--- src/rtl/prio_irq_ctrl.sv ---
// rtl/prio_irq_ctrl.sv - four-line prioritised interrupt controller with pend/lost tracking
// Captures requests into a pending register and presents the highest unmasked line without preemption.

module prio_irq_ctrl #(
   parameter int EDGE = 1
) (
   input  logic       clk,
   input  logic       rst,
   input  logic [3:0] req,
   input  logic [3:0] mask,
   input  logic       irq_ready,
   input  logic       clr_lost,
   output logic       irq_valid,
   output logic [1:0] irq_id,
   output logic [3:0] pend,
   output logic [3:0] lost
);

   typedef enum logic {
      IDLE    = 1'b0,
      PRESENT = 1'b1
   } state_t;

   state_t     state_q, state_d;
   logic [1:0] id_q, id_d;
   logic [3:0] req_q;
   logic [3:0] pend_q, pend_d;
   logic [3:0] lost_q, lost_d;
   logic [3:0] set;
   logic [3:0] clr;
   logic [3:0] cand;
   logic [1:0] sel_id;
   logic       accept;

   // req_q keeps tracking req through reset so a line held high across release shows no edge.
   always_ff @(posedge clk) begin
      req_q <= req;
   end

   always_comb begin
      if (EDGE != 0) begin
         set = req & ~req_q;
      end else begin
         set = req;
      end
   end

   assign accept = (state_q == PRESENT) && irq_ready;
   assign clr    = accept ? (4'b0001 << id_q) : 4'b0000;
   assign cand   = pend_q & mask;

   always_comb begin
      sel_id = 2'd0;
      if (cand[3]) begin
         sel_id = 2'd3;
      end else if (cand[2]) begin
         sel_id = 2'd2;
      end else if (cand[1]) begin
         sel_id = 2'd1;
      end else begin
         sel_id = 2'd0;
      end
   end

   // A new capture overrides a same-cycle acknowledge, and only counts as lost if not being cleared.
   always_comb begin
      pend_d = (pend_q & ~clr) | set;
      lost_d = (clr_lost ? 4'b0000 : lost_q) | (set & pend_q & ~clr);
   end

   always_comb begin
      state_d = state_q;
      id_d    = id_q;
      case (state_q)
         IDLE: begin
            if (cand != 4'b0000) begin
               state_d = PRESENT;
               id_d    = sel_id;
            end
         end
         PRESENT: begin
            if (irq_ready) begin
               state_d = IDLE;
            end
         end
         default: begin
            state_d = IDLE;
         end
      endcase
   end

   always_ff @(posedge clk) begin
      if (rst) begin
         state_q <= IDLE;
         id_q    <= 2'd0;
         pend_q  <= 4'b0000;
         lost_q  <= 4'b0000;
      end else begin
         state_q <= state_d;
         id_q    <= id_d;
         pend_q  <= pend_d;
         lost_q  <= lost_d;
      end
   end

   assign irq_valid = (state_q == PRESENT);
   assign irq_id    = id_q;
   assign pend      = pend_q;
   assign lost      = lost_q;

endmodule

--- config.mk ---
export PLATFORM = ihp-sg13g2
export DESIGN_NAME = prio_irq_ctrl
export DESIGN_NICKNAME = d
export VERILOG_FILES = /design/src/rtl/prio_irq_ctrl.sv
export SDC_FILE = /design/constraint.sdc
export NUM_CORES = 1
export LEC_CHECK = 0
export BUFFER_PORTS_ARGS = -buffer_cell sg13g2_buf_2
export CAP_MARGIN = 15
export CORE_AREA = 22 22 85 88
export DETAILED_ROUTE_END_ITERATION = 10
export DIE_AREA = 0 0 107 110
export PLACE_DENSITY = 0.5
export REMOVE_ABC_BUFFERS = 1
export SLEW_MARGIN = 0
export SYNTH_ARGS = -nofsm -noshare
export SYNTH_HDL_FRONTEND = slang
export SYNTH_SLANG_ARGS = --single-unit
--- constraint.sdc ---
create_clock -name clk -period 1.2 [get_ports clk]
set_input_delay 0.18 -clock clk [delete_from_list [all_inputs] [get_ports clk]]
set_output_delay 0.18 -clock clk [all_outputs]
set_load 0.01 [all_outputs]
==> run metrics, run 1 <==
Die H around 110 um; RD Place Congestion around 0.47; synth top area cells dfrbpq_1 62%, nand2b_1 5.4%, o21ai_1 5.4%; layout overhead on the synthesized area 31.1%; die area between 10000 and 15000 um^2; Ports 23; pins over their fanout limit 0; Mapped Area 1180 um^2; worst-skew pair later-pin latency 0.19 ns; Worst Max-Slew Pin Slew around 0.16 ns; worst min-delay path startpoint req[1]; mux contribution to synthesized area 0%; Metal3 routed WL just under 1000 um; first-pass GRT wire length approximately 3600 um; max-slew violation count 0; count leader, synth dfrbpq_1; Placement Setup Slack 0.431 ns; Simple-Gate Fraction of Synth Area a little under a fifth; final WL around 2400 um; Final ANT Viol Nets 0; Clock transition at path regs 0.05 ns; Avg Vias per Cell ~5; DRC 0; nature of the critical path startpoint register; crit path launch pend[2]; post_cts resized 0; final worst-path cycle share a little under two thirds; Sink Count 15; crit end category register; Core ar. 4040 um^2; Num CTS Buffers 5; # hold bufs at CTS 0; Final setup viols 0; Hold WC Path Type in -> reg; Slew headroom slightly above 90%; Fin Hold WS approximately 0.08 ns; syn avg cell area between 15 and 20 um^2; Tapcells 0; Initial Util 29.1%; final clock skew roughly 0.0035 ns; # port buffers 22; post-synthesis xor/xnor area fraction 0%; Power Dens Cells about 650 nW/um^2; Commonest cells post-synth 15 x dfrbpq_1, 7 x nand2b_1, 7 x o21ai_1; Post-layout nets around 120; setup TNS after final layout 0 ns; H-tree levels 2; post-synthesis sequential area ratio 62.4%; max-cap check violation count 0; Max Root-Sink Buffers 2; Util after Layout approximately two fifths; Root Driver buf_2; Warnings, synthesis 1; Max VDD drop 2.58 mV; grt total ovfl 0; GRT Overall Usage under 10%; dominant cell type by area after synthesis dfrbpq_1; P_leak approximately 160 nW; Worst Path Arrival 0.82 ns; TritonCTS clock tree done; Critical Path Fanout Max 4; wire per inst 22.6 um; layout cell share with drive strength beyond 1 a little over a quarter; number of synthesized register bits 15; DR vias 536; reg-to-reg critical path startpoint pend[2]; setup ws final 0.438 ns; DRT Pass-1 Iters 4; antenna violations before repair 0; Worst Path Required roughly 1.3 ns; compound-gate portion of the synthesized area between 15 and 20%; largest family of logic cells by synthesized area simple AND/OR/NAND/NOR gates; minimum clock period between 0.7 and 0.8 ns; diode count 0; Most used DFF post-synth dfrbpq_1; post-synth top area share between 60% and 70%; max frequency around 1300 MHz; # Post-CTS Setup Buffers 0; Final Hold Vio Count 0; initial drt markers 23; Metal4 Wirelength 51 um; Horiz. Die Dim ~110 um; Cells after Synth a little over 60; Yosys cell types 19; FP Rows 17; vias in the first global route 544; routed length on Metal2 between 1000 and 1500 um; status complete, no violations; largest net degree at the start of global routing 7; DP HPWL a little under 2000 um; Setup Crit Path Kind reg -> reg; RSZ-0062 raised after global routing false
-- critical path, stage by stage (launching register included) --
cell,delay (ns)
dfrbpq_1,0.22
a22oi_1,0.13
a21o_1,0.14
a221oi_1,0.13
-- cell usage in the layout (no fill, tap or decap) --
| cell | n |
|---|---|
| buf_2 | 27 |
| a22oi_1 | 3 |
| dfrbpq_1 | 15 |
| a21oi_1 | 6 |
| inv_1 | 3 |
| nand3_1 | 1 |
| tiehi | 15 |
| or2_2 | 1 |
| nand2_1 | 2 |
| or2_1 | 3 |
| nor2_1 | 1 |
| a221oi_1 | 2 |
| nand2b_1 | 7 |
| nor2b_1 | 3 |
| nand4_1 | 2 |
| and2_1 | 2 |
| buf_1 | 3 |
| a21o_1 | 1 |
| o21ai_1 | 7 |
| nand3b_1 | 2 |
-- worst paths after layout --
kind | end | slack [ns] | cells past startpoint
setup reg to reg | irq_id[0] | 0.44 | 3
hold reg to reg | lost[3] | 0.31 | 2
hold / removal | req_q[1] | 0.08 | 1
setup / recovery | irq_id[0] | 0.44 | 3
-- state kept, by name (all words and copies together) (netlist names) --
signal	cells
lost	4
irq_id	2
irq_valid	1
pend	4
req_q	4
-- cells by family (layout without fill, tap and decap cells) --
kind of cell | count (synthesis) | count (layout)
other cells | 1 | 15
simple gates | 24 | 24
buf+inv | 3 | 33
flops | 15 | 15
compound gates | 19 | 19
-- where the power goes --
part	total (W)	switching [W]	internal, W
sequential	0.000719	0.0000161	0.000703
clock	0.000201	0.000116	0.0000848
combinational	0.0000901	0.0000458	0.0000442
-- layer usage --
layer | global-route usage, % | share of wire (%)
Metal2 | 8.46 | 58
Metal3 | 4.39 | 40
Metal4 | 0 | 2.1
Metal5 | 0 | 0
-- metrics by stage --
stage	std cells	total power [W]	instance area (um^2)
2_1_floorplan	75	0.000770	1270
3_3_place_gp	100	0.000819	1490
3_5_place_dp	100	0.000819	1490
4_1_cts	106	0.00102	1540
5_1_grt	106	0.00105	1540
6_report	106	0.00101	1540
-- layout make-up --
type / count / area, um^2
clock buffer: 5 / 45.4
clock inverter: 1 / 5.44
fill: 275 / 2500
timing repair buffer: 25 / 221
multi-input combinational: 43 / 417
inverter: 2 / 10.9
tie: 15 / 109
sequential: 15 / 735
(Power assumes the default switching activity.)
==> inputs of run 2 (changes only) <==
==> constraint.sdc (replaced) <==
create_clock -name clk -period 0.8 [get_ports clk]
set_input_delay 0.12 -clock clk [delete_from_list [all_inputs] [get_ports clk]]
set_output_delay 0.12 -clock clk [all_outputs]
set_load 0.01 [all_outputs]
==> run 2 against run 1 <==
Via count increased by 2.8%. Maximum frequency increased by 2.4%. Utilization increased by 0.90 points. Clock skew increased by 0.00068 ns. Setup slack got worse by 0.38 ns. Routed wire length decreased by 4.0%. First-iteration DRC count decreased by 39%. Die area unchanged. Critical endpoint unchanged.
==> run metrics, run 2 (synthesis gave the netlist of run 1 again) <==
Hold WC Path Type in -> reg; Core ar. 4040 um^2 (unchanged); Critical Path Fanout Max 4 (unchanged); DRC 0 (unchanged); Setup Crit Path Kind reg -> reg; Clock transition at path regs 0.05 ns (about the same); max-cap check violation count 0 (unchanged); Die H 110 um (unchanged); critical path, cell by cell a22oi_1, a21o_1, a221oi_1; minimum clock period 0.744 ns (-0.0180 ns); antenna violations before repair 0 (unchanged); RSZ-0062 raised after global routing false; # Post-CTS Setup Buffers 0 (unchanged); worst min-delay path startpoint req[0]; Worst Path Required 0.84 ns (-0.41 ns); max frequency 1340 MHz (+2.4%); vias in the first global route 600 (+10%); # port buffers 22 (unchanged); wire per inst 20.9 um (-7.5%); worst r2r dst irq_id[0]; reg-to-reg critical path startpoint pend[2]; final clock skew 0.00413 ns (+0.000679 ns); GRT Overall Usage 3.06% (-0.045 points); grt total ovfl 0 (unchanged); DR vias 551 (+2.8%); combinational power share 9.6% (+0.7 points); crit end category register; final WL 2300 um (-4.0%); status complete, no violations; Worst Max-Slew Pin Slew 0.170 ns (+0.00948 ns); R2R depth 3 (unchanged); leading cell types in the layout, fill and taps excluded 27 x buf_2, 15 x tiehi, 11 x dfrbpq_1; first-pass GRT wire length 3670 um (+2.4%); Final Hold Vio Count 0 (unchanged); Worst Path Arrival 0.78 ns (-0.04 ns); max-slew violation count 0 (unchanged); fill cell count 270 (-1.8%); TritonCTS clock tree done; worst-skew pair later-pin latency 0.18 ns (about the same); setup ws final 0.0556 ns (-0.382 ns); Ports 23 (unchanged); FP Rows 17 (unchanged); Max VDD drop 4.22 mV (+63%); setup TNS after final layout 0 ns (unchanged); Sw Share 17.1% (-0.55 points); Placement Setup Slack 0.0408 ns (-0.390 ns); Sequential Power Share 71.2% (about the same); pins over their fanout limit 0 (unchanged); nature of the critical path startpoint register; hold endpoint req_q[0]; worst hold path depth 1 (unchanged); Horiz. Die Dim 107 um (unchanged); clock power share 19.2% (-0.7 points); Max Root-Sink Buffers 2 (unchanged); Final ANT Viol Nets 0 (unchanged); FF-to-FF setup slack 0.06 ns (-0.38 ns); DP HPWL 1960 um (+1.2%); Num CTS Buffers 5 (unchanged); layout overhead on the synthesized area 34.2%; Power Dens Cells 960 nW/um^2 (+47%); Internal Power 0.00126 W (+51%); Root Driver buf_2; Sink Count 15 (unchanged); P_leak 159 nW (+0.20%); Tapcells 0 (unchanged); initial drt markers 14 (-39%); DRT Pass-1 Iters 4 (unchanged); RD Place Congestion 0.473 (about the same); diode count 0 (unchanged); largest net degree at the start of global routing 8 (+1); layout cell share with drive strength beyond 1 29.1% (+2.7 points); Slowest-stage cell, CP dfrbpq_2; Worst path max stage delay 0.21 ns (about the same); H-tree levels 2 (unchanged); die area 11800 um^2 (unchanged); Initial Util 29.1% (unchanged); Avg Vias per Cell 5.01 (-0.94%); Total Power 0.00152 W (+50%); P_sw 0.000259 W (+45%); Post-layout nets 123 (+3.4%); Slew headroom 93.2% (-0.38 points); final worst-path cycle share 93.0% (+30 points); Final setup viols 0 (unchanged); commonest non-fill, non-tap cell in the layout buf_2
[run 2: changes by cell type in the layout (fill, tap and decap cells not counted)]
cell	delta
dfrbpq_2	+4
buf_1	+4
dfrbpq_1	-4
[run 2: routing by layer]
layer	wire (um)	share of wire [%]	vias up	GRT usage, %
Metal4	0	0	0	0
Metal3	980	43	0	4.65
Metal1	-	-	311	-
Metal2	1320	57	240	7.92
Metal5	0	0	-	0
[run 2: worst max path at each step]
stage	startpoint	to	slack, ns	cells after the start
floorplan	pend[2]	irq_id[0]	0.08	3
global placement	irq_valid	pend[1]	0.05	3
detailed placement	irq_valid	pend[1]	0.04	3
CTS	pend[2]	irq_id[0]	0.02	3
global route	irq_id[1]	lost[0]	0.009	3
finish	pend[2]	irq_id[0]	0.06	3
[run 2: area by class of cell]
type | count | area, um^2 | area share, %
clock buffers | 5 | 45.4 | 2.87
clock inverters | 1 | 5.44 | 0.344
inverters | 2 | 10.9 | 0.689
multi-input cells | 43 | 417 | 26.4
flip-flops and latches | 15 | 742 | 47.0
tie cells | 15 | 109 | 6.89
repair buffers | 29 | 250 | 15.8
[run 2: critical path, delay by kind of cell (launching register included)]
| family | cells | cell delay, ns |
|---|---|---|
| flops | 1 | 0.21 |
| compound gates | 3 | 0.40 |
[run 2: power groups by stage]
stage | logic (W) | clock network (W) | registers, W
3_5_place_dp | 0.000147 | 0 | 0.00109
2_1_floorplan | 0.0000591 | 0 | 0.00110
5_1_grt | 0.000163 | 0.000341 | 0.00108
6_report | 0.000145 | 0.000292 | 0.00108
3_3_place_gp | 0.000147 | 0 | 0.00109
4_1_cts | 0.000147 | 0.000303 | 0.00108
[run 2: metrics by stage]
stage,instance area (um^2),std cells,hold WS [ns],util [%]
4_1_cts,1570,110,0.0254,38.9
6_report,1580,110,0.0313,39.1
3_5_place_dp,1520,104,0.219,37.7
2_1_floorplan,1270,75,0.152,-
3_3_place_gp,1520,104,0.219,37.7
5_1_grt,1580,110,0.0101,39.1
[run 2: what timing repair did]
item,4_1_cts,5_1_grt
endpoints found under the hold margin,0,0
hold buffers,0,0
setup endpoints to repair,0,4
resized for setup,0,4
